<file path="src/rtl/step_sequencer_pkg.sv">
// Shared constants for the step sequencer: state encodings, fault causes
// and default sizing. Lives alongside the decoder constants.
package step_sequencer_pkg;

   typedef enum logic [1:0] {
      ST_RUN    = 2'd0,
      ST_PAUSED = 2'd1,
      ST_HALTED = 2'd2,
      ST_FAULT  = 2'd3
   } seq_state_t;

   localparam logic [1:0] CAUSE_NONE     = 2'b00;
   localparam logic [1:0] CAUSE_TIMEOUT  = 2'b01;
   localparam logic [1:0] CAUSE_OVERFLOW = 2'b10;

   localparam int DEF_MAX_T      = 3;
   localparam int DEF_WAIT_LIMIT = 15;

   // Step index following t.
   function automatic logic [2:0] next_step(input logic [2:0] t);
      return t + 3'd1;
   endfunction

endpackage

</file>
<file path="src/rtl/step_sequencer_wait_timer.sv">
// Counts cycles of an unacknowledged memory request and flags the cycle in
// which the request has waited WAIT_LIMIT cycles without an ack.
module wait_timer
   import step_sequencer_pkg::*;
#(
   parameter int WAIT_LIMIT = DEF_WAIT_LIMIT
) (
   input  logic clk,
   input  logic rst,
   input  logic active,
   input  logic clear,
   output logic expired
);

   localparam int CW = $clog2(WAIT_LIMIT + 1);
   localparam logic [CW-1:0] LIMIT = CW'(WAIT_LIMIT);

   logic [CW-1:0] wait_cnt_r;
   logic          at_limit_s;

   assign at_limit_s = (wait_cnt_r == LIMIT);
   assign expired    = active & at_limit_s;

   // Wait counter: cleared by reset or commit, saturates at the limit.
   always_ff @(posedge clk) begin
      if (rst) begin
         wait_cnt_r <= '0;
      end else if (clear) begin
         wait_cnt_r <= '0;
      end else if (active && !at_limit_s) begin
         wait_cnt_r <= wait_cnt_r + CW'(1);
      end else begin
         wait_cnt_r <= wait_cnt_r;
      end
   end

endmodule

</file>
<file path="src/rtl/step_sequencer.sv">
// Microcode step counter for the multi-cycle RV32 core. Advances T on each
// committed step, stalls on memory, and handles halt, debug single-step and
// fault trapping (memory timeout, step overflow).
module step_sequencer
   import step_sequencer_pkg::*;
#(
   parameter int MAX_T      = DEF_MAX_T,
   parameter int WAIT_LIMIT = DEF_WAIT_LIMIT
) (
   input  logic        clk,
   input  logic        rst,
   input  logic        T_rst,
   input  logic        hlt,
   input  logic        mem_access,
   input  logic        mem_ack,
   input  logic        step_mode,
   input  logic        step_go,
   output logic [2:0]  T,
   output logic        commit,
   output logic        mem_req,
   output logic        paused,
   output logic        halted,
   output logic        fault,
   output logic [1:0]  fault_cause,
   output logic [31:0] instret
);

   localparam logic [2:0] LAST_T = 3'(MAX_T - 1);

   seq_state_t  state_r, state_nxt_s;
   logic [2:0]  t_r, t_nxt_s;
   logic [31:0] instret_r, instret_nxt_s;
   logic [1:0]  cause_r, cause_nxt_s;
   logic        paused_r, halted_r, fault_r;
   logic        run_s, commit_s, mem_req_s;
   logic        wait_active_s, wait_clear_s, expired_s;

   // Commit and request are combinational so a same-cycle ack commits at once.
   assign run_s         = (state_r == ST_RUN) & ~rst;
   assign mem_req_s     = run_s & mem_access;
   assign commit_s      = run_s & (~mem_access | mem_ack);
   assign wait_active_s = mem_req_s & ~mem_ack;
   assign wait_clear_s  = commit_s | (state_r != ST_RUN);

   wait_timer #(.WAIT_LIMIT(WAIT_LIMIT)) u_wait_timer (
      .clk     (clk),
      .rst     (rst),
      .active  (wait_active_s),
      .clear   (wait_clear_s),
      .expired (expired_s)
   );

   // Next state, step index, retire count and fault cause.
   always_comb begin
      state_nxt_s   = state_r;
      t_nxt_s       = t_r;
      instret_nxt_s = instret_r;
      cause_nxt_s   = cause_r;
      case (state_r)
         ST_RUN: begin
            if (commit_s) begin
               if (hlt) begin
                  state_nxt_s   = ST_HALTED;
                  t_nxt_s       = 3'd0;
                  instret_nxt_s = instret_r + 32'd1;
               end else if (T_rst) begin
                  state_nxt_s   = step_mode ? ST_PAUSED : ST_RUN;
                  t_nxt_s       = 3'd0;
                  instret_nxt_s = instret_r + 32'd1;
               end else if (t_r == LAST_T) begin
                  state_nxt_s = ST_FAULT;
                  cause_nxt_s = CAUSE_OVERFLOW;
               end else begin
                  t_nxt_s = next_step(t_r);
               end
            end else if (expired_s) begin
               state_nxt_s = ST_FAULT;
               cause_nxt_s = CAUSE_TIMEOUT;
            end else begin
               state_nxt_s = ST_RUN;
            end
         end
         ST_PAUSED: begin
            t_nxt_s = 3'd0;
            if (step_go || !step_mode) begin
               state_nxt_s = ST_RUN;
            end else begin
               state_nxt_s = ST_PAUSED;
            end
         end
         ST_HALTED: state_nxt_s = ST_HALTED;
         ST_FAULT:  state_nxt_s = ST_FAULT;
         default: begin
            state_nxt_s = ST_FAULT;
            cause_nxt_s = CAUSE_NONE;
         end
      endcase
   end

   // State, step index, counters and registered flag decodes.
   always_ff @(posedge clk) begin
      if (rst) begin
         state_r   <= ST_RUN;
         t_r       <= 3'd0;
         instret_r <= 32'd0;
         cause_r   <= CAUSE_NONE;
         paused_r  <= 1'b0;
         halted_r  <= 1'b0;
         fault_r   <= 1'b0;
      end else begin
         state_r   <= state_nxt_s;
         t_r       <= t_nxt_s;
         instret_r <= instret_nxt_s;
         cause_r   <= cause_nxt_s;
         paused_r  <= (state_nxt_s == ST_PAUSED);
         halted_r  <= (state_nxt_s == ST_HALTED);
         fault_r   <= (state_nxt_s == ST_FAULT);
      end
   end

   assign T           = t_r;
   assign commit      = commit_s;
   assign mem_req     = mem_req_s;
   assign paused      = paused_r;
   assign halted      = halted_r;
   assign fault       = fault_r;
   assign fault_cause = cause_r;
   assign instret     = instret_r;

endmodule

</file>
<file path="config.mk">
export PLATFORM = asap7
export DESIGN_NAME = step_sequencer
export DESIGN_NICKNAME = d
export VERILOG_FILES = /design/src/rtl/step_sequencer_pkg.sv /design/src/rtl/step_sequencer_wait_timer.sv /design/src/rtl/step_sequencer.sv
export SDC_FILE = /design/constraint.sdc
export NUM_CORES = 1
export LEC_CHECK = 0
export BUFFER_PORTS_ARGS = -buffer_cell BUFx2_ASAP7_75t_R
export CAP_MARGIN = 20
export CORE_MARGIN = 3
export CORE_UTILIZATION = 35
export CORNER = TC
export DETAILED_ROUTE_END_ITERATION = 10
export GPL_TIMING_DRIVEN = 0
export PLACE_DENSITY = 0.62
export SLEW_MARGIN = 20
export SYNTH_ARGS = -nofsm -noshare
export SYNTH_HDL_FRONTEND = slang
export SYNTH_SLANG_ARGS = --single-unit
</file>
<file path="constraint.sdc">
# times in ps, capacitances in fF
create_clock -name clk -period 780 [get_ports clk]
set_input_delay 39 -clock clk [delete_from_list [all_inputs] [get_ports clk]]
set_output_delay 39 -clock clk [all_outputs]
set_load 5 [all_outputs]
</file>
---- After elaboration in Yosys (flattened, before gate mapping) ----
Cells that the tools add are included.
operators by class
  $add $sub $neg .......................... 3
  multiply operators ...................... 0
  divide/modulo/power cells ............... 0
  $lt $le $gt $ge ......................... 0
  equality and inequality tests ........... 13
  shift-type cells ........................ 0
  multiplexer cells ....................... 20
  bitwise operators ....................... 10
  reductions and logical operators ........ 13
operator list
  cell                                                                    count
  32-bit 2-to-1 mux                                                       2
  32-bit by 1-bit adder with 32-bit output (second input constant)        1
  2-bit 2-to-1 mux                                                        10
  3-bit 2-to-1 mux                                                        4
  2-bit equality test (second input constant)                             4
  2-bit one-hot mux with 4 select lines                                   1
  2-bit nonzero test                                                      4
  2-bit != test (second input constant)                                   3
  3-bit one-hot mux with 2 select lines                                   1
  3-bit AND reduction                                                     2
  1-bit AND                                                               5
  5-bit AND reduction                                                     1
  4-bit by 1-bit adder with 4-bit output (second input constant)          1
  2-bit by 1-bit equality test with 1-bit output (second input constant)  2
  4-bit equality test (second input constant)                             1
  4-bit != test (second input constant)                                   1
  3-bit by 1-bit adder with 3-bit output (second input constant)          1
  3-bit by 2-bit equality test with 1-bit output (second input constant)  1
  1-bit NOT                                                               3
  1-bit zero test                                                         2
  2-bit zero test                                                         1
  1-bit 2-to-1 mux                                                        2
  2-bit by 1-bit != test with 1-bit output (second input constant)        1
  1-bit OR                                                                2
  3 further kinds                                                         3
storage, ports and cells
  flip-flop bits (word level) ............. 46
  bits in latches ......................... 0
  memory bits (writable) .................. 0
  bits in read-only memories .............. 0
  input port bits ......................... 8
  output and inout bits ................... 42
  word-level logic and storage cells ...... 67
  memories ................................ 0

---- Depth between registers and ports, before layout ----
Gate-level depths: netlist of run 1.
  word-level depth ........................ 9
  mapped depth ............................ 8
  depth with buffers taken out ............ 6

---- By module ----
A second synthesis of run 1 with hierarchy kept.
unflattened totals
  cell total of the unflattened synthesis .. 306
  area, all modules ....................... 37.748 sq um
by module, submodules not included
  module          instances  cells each  area each (sq um)  sequential area each (sq um)
  step_sequencer  1          284         34.890             12.247
  wait_timer      1          22          2.858              1.166

---- Least setup slack after synthesis of run 1 ----
Ideal clock, no wire load.
  kind .................................... register -> register
  start ................................... register instret_r[5] (netlist: instret[5])
  end ..................................... register instret_r[27] (netlist: instret[27])
  setup time .............................. 21.4 ps
  arrival ................................. 291.2 ps
  data required time ...................... 758.6 ps
  slack ................................... 467.5 ps
  stages on the path, launching flop included .. 8
  path buffers ............................ 2
  clock period less this slack ............ 312.5 ps
  path through ............................ DFFHQNx1 > OR4x2 > OR3x1 > OR5x1 > BUFx6f > BUFx12f > OR4x1 > AOI21x1
on the way
  cells in the longest elaborated chain, start to end .. 3
ends and longest elaborated chain
  element                                     line                                        RTL
  start, declared                             step_sequencer.sv:32                        logic [31:0] instret_r, instret_nxt_s;
  start signal, assigned                      step_sequencer.sv:113                       instret_r <= instret_nxt_s;
  32-bit by 1-bit adder with 32-bit output *  step_sequencer.sv:65, step_sequencer.sv:69
  32-bit 2-to-1 mux                           step_sequencer.sv:66                        end else if (T_rst) begin
  32-bit 2-to-1 mux *                         step_sequencer.sv:62                        if (hlt) begin
Mark *: on every way between the ends. The rest lies on a longest branch, timed or not. The select of a mux whose other input is x is not followed.
A chain may end at the register's enable or synchronous reset.

---- Worst setup path after layout of run 1 ----
  start ................................... register instret_r[4] (netlist: instret[4])
  end ..................................... register instret_r[21] (netlist: instret[21])
Same word-level chain as after synthesis.

==> reports/metrics.yaml, run 1 <==
grt:
  grt_pass1_vias: 2599
  grt_max_degree: 13
  grtUsageTotal_pct: 3.78
  grt_pass1_wl_mm: 1.29
  grt_overflow: 0
critical_path:
  worstReg2RegStart: "instret[4]"
  rr_endpoint: "instret[21]"
  rr_worst_depth: 7
  required_ps: 820
  path_max_fanout: 10
  crit_type: "register to register"
  cp_data_arrival_time_ps: 371
  end_kind: "register"
  r2r_slack_ps: 449
  cp-start-kind: "register"
  startpoint: "instret[4]"
yosys:
  ys_types: 29
  synth_comb_area_leader: "simple AND/OR/NAND/NOR gates"
  synthSimpleGateAreaFrac_pct: 32.0
  synthCells: 295
  synth_top_area_cell: "DFFHQNx1"
  yosys_register_bits: 46
  synth_xor_area_share_pct: 2.18
  yosysSeqAreaShare_pct: 36.5
  synth_top_area_share_pct: 36.5
  synth_fp_nets: 303
  ys_async_sr_fraction_pct: 0
  synth_compound_area_share_pct: 19.7
  synthTopCellsByArea: "DFFHQNx1, INVx1, AND3x1"
  synth_warnings: 1
  synth_ff_type: "DFFHQNx1"
  syn_area_um2: 36.7
  postSynthAreaPerCell_um2: 0.124
  yosys.area_share.adder_pct: 0
power_and_ir_drop:
  seqPwrFrac_pct: 63.4
  ir_drop_v: 0.000771
  p_int_w: 0.0000829
  power_frac_comb_pct: 9.2
  p_per_area_nw_per_um2: 2610
  clkPwrFrac_pct: 27.3
  switching_power_w: 0.0000290
  leakagePower_nw: 39.6
  switching_share_pct: 25.9
timing:
  fin_skew_ps: 5.95
  slew_headroom_pct: 80.5
  hold_viol: 0
  period_share_pct: 42.4
  fin_setup_tns_ps: 0
  max_freq_mhz: 3020
  post-route-min-period_ps: 331
  tightest_slew_ps: 62.6
  rsz0062_at_grt: "false"
  setup_viol: 0
  slew_violations: 0
clocking:
  numCtsBuffers: 5
  h-tree-depth: 2
  postCtsSetupBuffers: 0
  clock_path_buffers: 2
  clkSlewWorstSetupHoldPaths_ps: 39
  hold_buffers: 0
  tritoncts: "done"
  clock_latency_ps: 56
  cts_resized: 0
  clock_sinks: 46
  cts_root_buf: "BUFx2"
layout:
  layout_commonest_cell: "BUFx2"
  syn2layout_area_growth_pct: 16.9
  final_cell_mix: "BUFx2, INVx1, DFFHQNx1"
  diodes: 0
  nets: 359
  post-route-util_pct: 42.1
  drive_gt1_share_pct: 35.4
min_path:
  whs_endpoint: "u_wait_timer.wait_cnt_r[3]"
  worstHoldStart: "mem_ack"
  min_path_cells: 3
  hp-class: "input port to register"
detailed_routing:
  drt_wl_total_um: 848
  num_vias: 2793
  drt_iter0_markers: 28
  post-route-drc-count: 0
  avgRoutedWirePerCell_um: 2.00
  ant_nets: 0
  dr.pass1.iters: 2
  viasPerCell: 6.59
status:
  status: "finished clean"
placement:
  place.gp.congestion: 0.522
  io_buffers: 49
  dp_hpwl_um: 667
die:
  core.rowCount: 37
  io_pins: 50
  die-area_um2: 264
  core_um2: 102
  start_util_pct: 36.0
  die_width_um: 16.2
  die_height_um: 16.2
job:
  maxCapViolCount: 0
==> synth_stat cells, drive strengths merged (8+ instances only) <==
cell	count
INV	54
DFFHQN	46
AND3	23
OR3	19
OR4	18
OA21	15
AO21	13
NOR2	13
AND2	12
BUF	12
AND4	8
AOI21	8
OAI21	8
==> power groups by stage <==
stage          sequential [W]  clock [W]  combinational, W
6_report            0.0000710  0.0000306         0.0000103
5_1_grt             0.0000711  0.0000333         0.0000110
4_1_cts             0.0000710  0.0000314         0.0000105
3_5_place_dp        0.0000743          0         0.0000105
3_3_place_gp        0.0000743          0         0.0000104
2_1_floorplan       0.0000742          0        0.00000770
==> per-stage QoR <==
step | instance area, um^2 | hold WS (ps) | cells | worst slack, ps | total power [W]
2_1_floorplan | 36.7 | 54.6 | 295 | 467 | 0.0000819
4_1_cts | 42.9 | 10.4 | 424 | 450 | 0.000113
5_1_grt | 42.9 | 8.12 | 424 | 439 | 0.000115
3_3_place_gp | 42.4 | 57.1 | 418 | 457 | 0.0000847
3_5_place_dp | 42.4 | 57.3 | 418 | 457 | 0.0000847
6_report | 42.9 | 11.9 | 424 | 449 | 0.000112
==> critical path, stage by stage, from the launching register on <==
cell,delay (ps)
DFFHQNx1,71
OR4x2,59
OR3x1,32
OR5x1,50
BUFx6f,25
BUFx12f,22
OR4x1,40
AOI21x1,13
==> registers in the layout, indices dropped and copies added (netlist names) <==
| name | cells |
|---|---|
| fault | 1 |
| u_wait_timer.wait_cnt_r | 4 |
| instret | 32 |
| fault_cause | 2 |
| halted | 1 |
| state_r | 2 |
| paused | 1 |
| T | 3 |
==> cell type report <==
class / instances / area (um^2)
fillers: 551 / 59.0
multi-input cells: 183 / 19.8
flip-flops and latches: 46 / 13.4
repair buffers: 49 / 3.57
inverters: 54 / 2.38
well taps: 74 / 2.16
plain buffers: 12 / 1.14
clock buffers: 6 / 0.481
==> cells by family (layout without fill, tap and decap cells) <==
family	after synthesis	count (layout)
compound gates	57	57
xor+xnor	5	5
buf+inv	66	121
flops	46	46
simple gates	121	121
==> worst max path at each step <==
stage                  end  slack, ps  cells past startpoint
6_report       instret[21]        449                      7
5_1_grt        instret[27]        439                      7
4_1_cts        instret[21]        450                      7
3_5_place_dp   instret[27]        457                      7
3_3_place_gp   instret[21]        457                      7
2_1_floorplan  instret[27]        467                      7
==> routing by layer <==
layer  vias up  wire length, um  share of wire, %  track usage [%]
M7           -                0                 0                0
M6           0                0                 0                0
M5           0               14               1.7            0.633
M4          27              110                13             2.71
M3         137              388                46             6.99
M2        1497              335                40             8.14
M1        1132                -                 -                -
No activity file was read; power rests on OpenSTA's default activity.
==> run 2, diff against run 1 <==
==> constraint.sdc (replaced) <==
# times in ps, capacitances in fF
create_clock -name clk -period 310 [get_ports clk]
set_input_delay 15.5 -clock clk [delete_from_list [all_inputs] [get_ports clk]]
set_output_delay 15.5 -clock clk [all_outputs]
set_load 5 [all_outputs]
==> run 2 against run 1 <==
Net effect: first-iteration DRC count grew to 3.5 times the previous value; cell count is 3.5% higher; count of clock-buffer cells in the layout is 1 higher; flip-flop and latch count stayed put; clock skew is 0.95 ps lower; cell area is 3.1% higher; via count is 1.6% higher; non-clock buffer count is 14 higher; die area stayed put; global-route usage hardly changed; largest cell class unchanged.
==> reports/metrics.yaml, run 2 (synthesis results as in run 1) <==
status:
  status: "finished clean"
grt:
  grt_pass1_vias: 2580  # -0.73%
  grt_overflow: 0  # unchanged
  grtUsageTotal_pct: 3.75  # -0.036 points
  grt_max_degree: 18  # +5
  grt_pass1_wl_mm: 1.30  # +0.85%
detailed_routing:
  route.m3.wl_um: 379  # -2.3%
  post-route-drc-count: 0  # unchanged
  wl_m4_um: 101  # -8.2%
  avgRoutedWirePerCell_um: 1.90  # -4.9%
  ant_nets: 0  # unchanged
  dr.pass1.iters: 2  # unchanged
  drt_wl_total_um: 835  # -1.5%
  viasPerCell: 6.47  # -1.8%
  drt-m2-wl_um: 334  # -0.30%
  drt_iter0_markers: 97  # +250%
  num_vias: 2839  # +1.6%
critical_path:
  required_ps: 349  # -471 ps
  slowest_delay_ps: 68  # -3 ps
  startpoint: "instret[5]"
  end_kind: "register"
  path_max_fanout: 8  # -2
  slowest_stage: "DFFHQNx1"
  worstReg2RegStart: "instret[5]"
  r2r_slack_ps: 9  # -440 ps
  crit_type: "register to register"
  cp_data_arrival_time_ps: 340  # -31 ps
  cp-start-kind: "register"
  path_cells: "OR4x2, OR3x1, OR5x1, BUFx6f, BUFx12f, OR4x1, AOI21x1"
clocking:
  tritoncts: "done"
  clock_path_buffers: 2  # unchanged
  clock_latency_ps: 54  # -2 ps
  h-tree-depth: 2  # unchanged
  clock_sinks: 46  # unchanged
  clkSlewWorstSetupHoldPaths_ps: 39  # about the same
  cts_root_buf: "BUFx2"
  numCtsBuffers: 5  # unchanged
layout:
  largest_reg_flops: 32  # unchanged
  fillers: 533  # -3.3%
  final_cell_mix: "BUFx2, INVx1, DFFHQNx1"
  diodes: 0  # unchanged
  post-route-util_pct: 43.4  # +1.3 points
  layout_commonest_cell: "BUFx2"
  syn2layout_area_growth_pct: 20.6
  drive_gt1_share_pct: 38.4  # +2.9 points
  nets: 373  # +3.9%
timing:
  setup_viol: 0  # unchanged
  period_share_pct: 97.0  # +55 points
  max_freq_mhz: 3330  # +10%
  holdWs_ps: 2.77  # -9.16 ps
  rsz0062_at_grt: "true"
  tightest_slew_ps: 82.1  # +19.6 ps
  hold_viol: 0  # unchanged
  fin_skew_ps: 5.00  # -0.950 ps
  slew_violations: 0  # unchanged
  post-route-min-period_ps: 301  # -30.0 ps
  slew_headroom_pct: 74.3  # -6.1 points
power_and_ir_drop:
  power_frac_comb_pct: 9.6  # +0.4 points
  p_int_w: 0.000210  # +150%
  switching_power_w: 0.0000721  # +150%
  leakagePower_nw: 42.7  # +7.8%
  ir_drop_v: 0.00239  # +210%
  p_per_area_nw_per_um2: 6370  # +140%
  switching_share_pct: 25.6  # -0.33 points
  clkPwrFrac_pct: 27.1  # -0.2 points
  seqPwrFrac_pct: 63.3  # about the same
die:
  die_height_um: 16.2  # unchanged
  start_util_pct: 36.0  # unchanged
  core.rowCount: 37  # unchanged
  die-area_um2: 264  # unchanged
  die_width_um: 16.2  # unchanged
  core_um2: 102  # unchanged
  io_pins: 50  # unchanged
min_path:
  hp-class: "input port to register"
  worstHoldStart: "rst"
placement:
  io_buffers: 49  # unchanged
  place.gp.congestion: 0.525  # +0.58%
  dp_hpwl_um: 651  # -2.5%
job:
  maxCapViolCount: 0  # unchanged
run 2: cell count changes in the layout (fill, tap and decap cells not counted):
| cell | previous run | this run |
|---|---|---|
| BUFx3 | 0 | 14 |
| BUFx2 | 64 | 65 |
| BUFx4f | 1 | 0 |
| DFFHQNx1 | 46 | 45 |
| DFFHQNx2 | 0 | 1 |
| BUFx6f | 1 | 2 |
run 2: worst max-delay path: cells and delay by family, from the launching register on:
family,cells,cell delay [ps]
and+or+nand+nor,4,163
AOI/OAI and AO/OA,1,13
DFF,1,68
buffers and inverters,2,40
run 2: area by class of cell:
class                      count  area, um^2  share of cell area, %
timing repair buffer          64        4.93                   11.1
buffer                        11        1.08                   2.44
clock buffer                   7       0.510                   1.15
tap                           74        2.16                   4.87
sequential                    46        13.4                   30.3
multi-input combinational    183        19.8                   44.7
inverter                      54        2.38                   5.37
run 2: worst paths after layout:
path	to	cells after the start
setup / recovery	instret[21]	7
hold / removal	fault_cause[0]	3
setup reg to reg	instret[21]	7
hold reg to reg	u_wait_timer.wait_cnt_r[3]	1
run 2: what timing repair did:
item,4_1_cts,5_1_grt
endpoints found under the setup margin,9,2
pin swaps,1,3
setup buffers,7,7
endpoints found under the hold margin,3,0
hold buffers,1,0
resized for setup,0,2
run 2: power by group through the flow:
| stage | Clock [W] | Sequential, W | Combinational, W |
|---|---|---|---|
| final | 0.0000763 | 0.000178 | 0.0000271 |
| after global routing | 0.0000839 | 0.000179 | 0.0000288 |
| after CTS | 0.0000788 | 0.000178 | 0.0000273 |
| after detailed placement | 0 | 0.000187 | 0.0000263 |
| after global placement | 0 | 0.000187 | 0.0000262 |
| after floorplan | 0 | 0.000187 | 0.0000193 |
run 2: metal layers:
layer  share of wire (%)  track usage [%]
M3                    45             6.86
M5                   2.4            0.708
M2                    40             8.12
M6                     0                0
M7                     0                0
M4                    12             2.61
run 2: stage by stage:
step                      setup WS (ps)  total power (W)  TNS [ps]  instances  area [um^2]
after floorplan                    6.66         0.000206         0        295         36.7
after global placement            -8.01         0.000213     -40.4        418         42.4
after detailed placement          -6.87         0.000213     -44.5        418         42.4
after CTS                          3.28         0.000284         0        432         43.6
after global routing              -2.70         0.000291     -2.70        439         44.3
final                              9.29         0.000282         0        439         44.3
==> run 3, diff against run 2 <==
--- a/config.mk
+++ b/config.mk
@@ -7,12 +7,14 @@
 export LEC_CHECK = 0
 export BUFFER_PORTS_ARGS = -buffer_cell BUFx2_ASAP7_75t_R
 export CAP_MARGIN = 20
+export CELL_PAD_IN_SITES_DETAIL_PLACEMENT = 1
+export CELL_PAD_IN_SITES_GLOBAL_PLACEMENT = 1
 export CORE_MARGIN = 3
 export CORE_UTILIZATION = 35
 export CORNER = TC
 export DETAILED_ROUTE_END_ITERATION = 10
 export GPL_TIMING_DRIVEN = 0
-export PLACE_DENSITY = 0.62
+export PLACE_DENSITY = 0.74
 export SLEW_MARGIN = 20
 export SYNTH_ARGS = -nofsm -noshare
 export SYNTH_HDL_FRONTEND = slang
==> run 3 against run 2 <==
Net effect: clock skew grew 0.83 ps; first-iteration DRC count is 79% lower; combinational power is 6% higher; clock power up 36%; global-route usage up 0.37 points; via count decreased by 1.1%; flip-flop and latch count unchanged; utilization increased by 0.50 points.
==> reports/metrics.yaml, run 3 (synthesis results as in run 1) <==
status:
  status: "finished clean"
clocking:
  clock_path_buffers: 2  # unchanged
  h-tree-depth: 2  # unchanged
  tritoncts: "done"
  clock_sinks: 46  # unchanged
  clock_latency_ps: 58  # +3 ps
  cts_root_buf: "BUFx2"
  clkSlewWorstSetupHoldPaths_ps: 45  # +6 ps
  numCtsBuffers: 5  # unchanged
placement:
  dp_hpwl_um: 702  # +7.9%
  postPlaceCellArea_um2: 42.4  # unchanged
  io_buffers: 49  # unchanged
  place.gp.congestion: 0.527  # +0.50%
critical_path:
  path_max_fanout: 10  # +2
  slowest_delay_ps: 70  # +2 ps
  path_cells: "OR3x1, OR3x1, OR5x1, BUFx6f, BUFx12f, OR4x1, AOI21x1"
  crit_type: "register to register"
  slowest_stage: "DFFHQNx1"
  required_ps: 351  # +2 ps
  worstReg2RegStart: "instret[10]"
  cp-start-kind: "register"
  crit_top_cell: "OR3x1"
  cp_data_arrival_time_ps: 344  # +4 ps
  end_kind: "register"
  startpoint: "instret[10]"
timing:
  post-route-min-period_ps: 303  # +2.49 ps
  setup_viol: 0  # unchanged
  fin_skew_ps: 5.83  # +0.828 ps
  hold_viol: 0  # unchanged
  max_freq_mhz: 3300  # -0.82%
  slew_headroom_pct: 72.6  # -1.8 points
  rsz0062_at_grt: "false"
  period_share_pct: 97.8  # +0.80 points
  slew_violations: 0  # unchanged
  tightest_slew_ps: 87.8  # +5.66 ps
detailed_routing:
  num_vias: 2809  # -1.1%
  viasPerCell: 6.34  # -2.0%
  post-route-drc-count: 0  # unchanged
  drt_wl_total_um: 904  # +8.3%
  avgRoutedWirePerCell_um: 2.04  # +7.3%
  drt_iter0_markers: 20  # -79%
  ant_nets: 0  # unchanged
  dr.pass1.iters: 3  # +1
die:
  die_height_um: 16.2  # unchanged
  core.rowCount: 37  # unchanged
  die_width_um: 16.2  # unchanged
  die-area_um2: 264  # unchanged
  core_um2: 102  # unchanged
  io_pins: 50  # unchanged
  start_util_pct: 36.0  # unchanged
job:
  maxCapViolCount: 0  # unchanged
power_and_ir_drop:
  ir_drop_v: 0.00190  # -20%
  p_per_area_nw_per_um2: 6950  # +9.2%
  leakagePower_nw: 43.2  # +1.0%
  power_w: 0.000311  # +10%
layout:
  diodes: 0  # unchanged
  syn2layout_area_growth_pct: 22.0
  layout_commonest_cell: "BUFx2"
  largest_reg_flops: 32  # unchanged
  postLayoutCellArea_um2: 44.8  # +1.2%
  post-route-util_pct: 43.9  # +0.50 points
  fillers: 717  # +35%
  drive_gt1_share_pct: 39.0  # +0.67 points
  nets: 376  # +0.80%
  final_cell_mix: "BUFx2, INVx1, DFFHQNx1"
grt:
  grt_overflow: 0  # unchanged
  grt_pass1_vias: 2855  # +11%
  grt_pass1_wl_mm: 1.43  # +10%
  grt_max_degree: 15  # -3
  grtUsageTotal_pct: 4.12  # +0.37 points
min_path:
  hp-class: "input port to register"
  worstHoldStart: "hlt"
run 3: report_power, final:
part	internal [W]	switching [W]
Combinational	0.0000114	0.0000173
Sequential	0.000176	0.00000197
Clock	0.0000449	0.0000592
run 3: worst paths after layout:
path | endpoint | slack (ps) | depth (start not counted)
worst min-delay path | paused | 3 | 4
worst max register to register | instret[27] | 7 | 7
worst max-delay path | instret[27] | 7 | 7
worst min register to register | u_wait_timer.wait_cnt_r[3] | 55 | 1
run 3: through the flow:
step | setup TNS, ps | hold slack (ps) | std cells | worst slack, ps
floorplan | 0 | 33.1 | 295 | 6.66
global placement | -44.9 | 54.1 | 418 | -8.88
detailed placement | -58.7 | 54.2 | 418 | -8.96
CTS | 0 | 1.30 | 439 | 1.19
global route | 0 | 0.535 | 443 | 0.175
finish | 0 | 2.59 | 443 | 6.80
run 3: final cells by class:
cell class / instances / area, um^2 / area share [%]
multi-input cells: 183 / 19.8 / 44.2
flip-flops and latches: 46 / 13.4 / 30.0
well taps: 74 / 2.16 / 4.82
repair buffers: 67 / 5.07 / 11.3
plain buffers: 11 / 1.11 / 2.47
clock inverters: 1 / 0.0729 / 0.163
inverters: 54 / 2.38 / 5.31
clock buffers: 7 / 0.773 / 1.73
run 3: metal layers:
layer	wire [um]	vias to the layer above	share of wire [%]	track usage (%)
M1	-	1168	-	-
M2	349	1497	39	8.18
M3	424	114	47	8.20
M4	107	30	12	2.88
M5	23	0	2.5	0.768
M6	0	0	0	0
M7	0	-	0	0
run 3: critical path: cells and delay by family (launching register included):
family          cells  cell delay, ps
buf+inv             2              40
compound gates      1              13
simple gates        4             161
flops               1              70
run 3: timing repair:
action | CTS | global route
gates cloned | 0 | 0
setup endpoints to repair | 9 | 8
gates resized for setup | 2 | 1
endpoints found under the hold margin | 6 | 0
pin swaps | 2 | 6
hold buffers | 5 | 0
setup buffers | 8 | 5
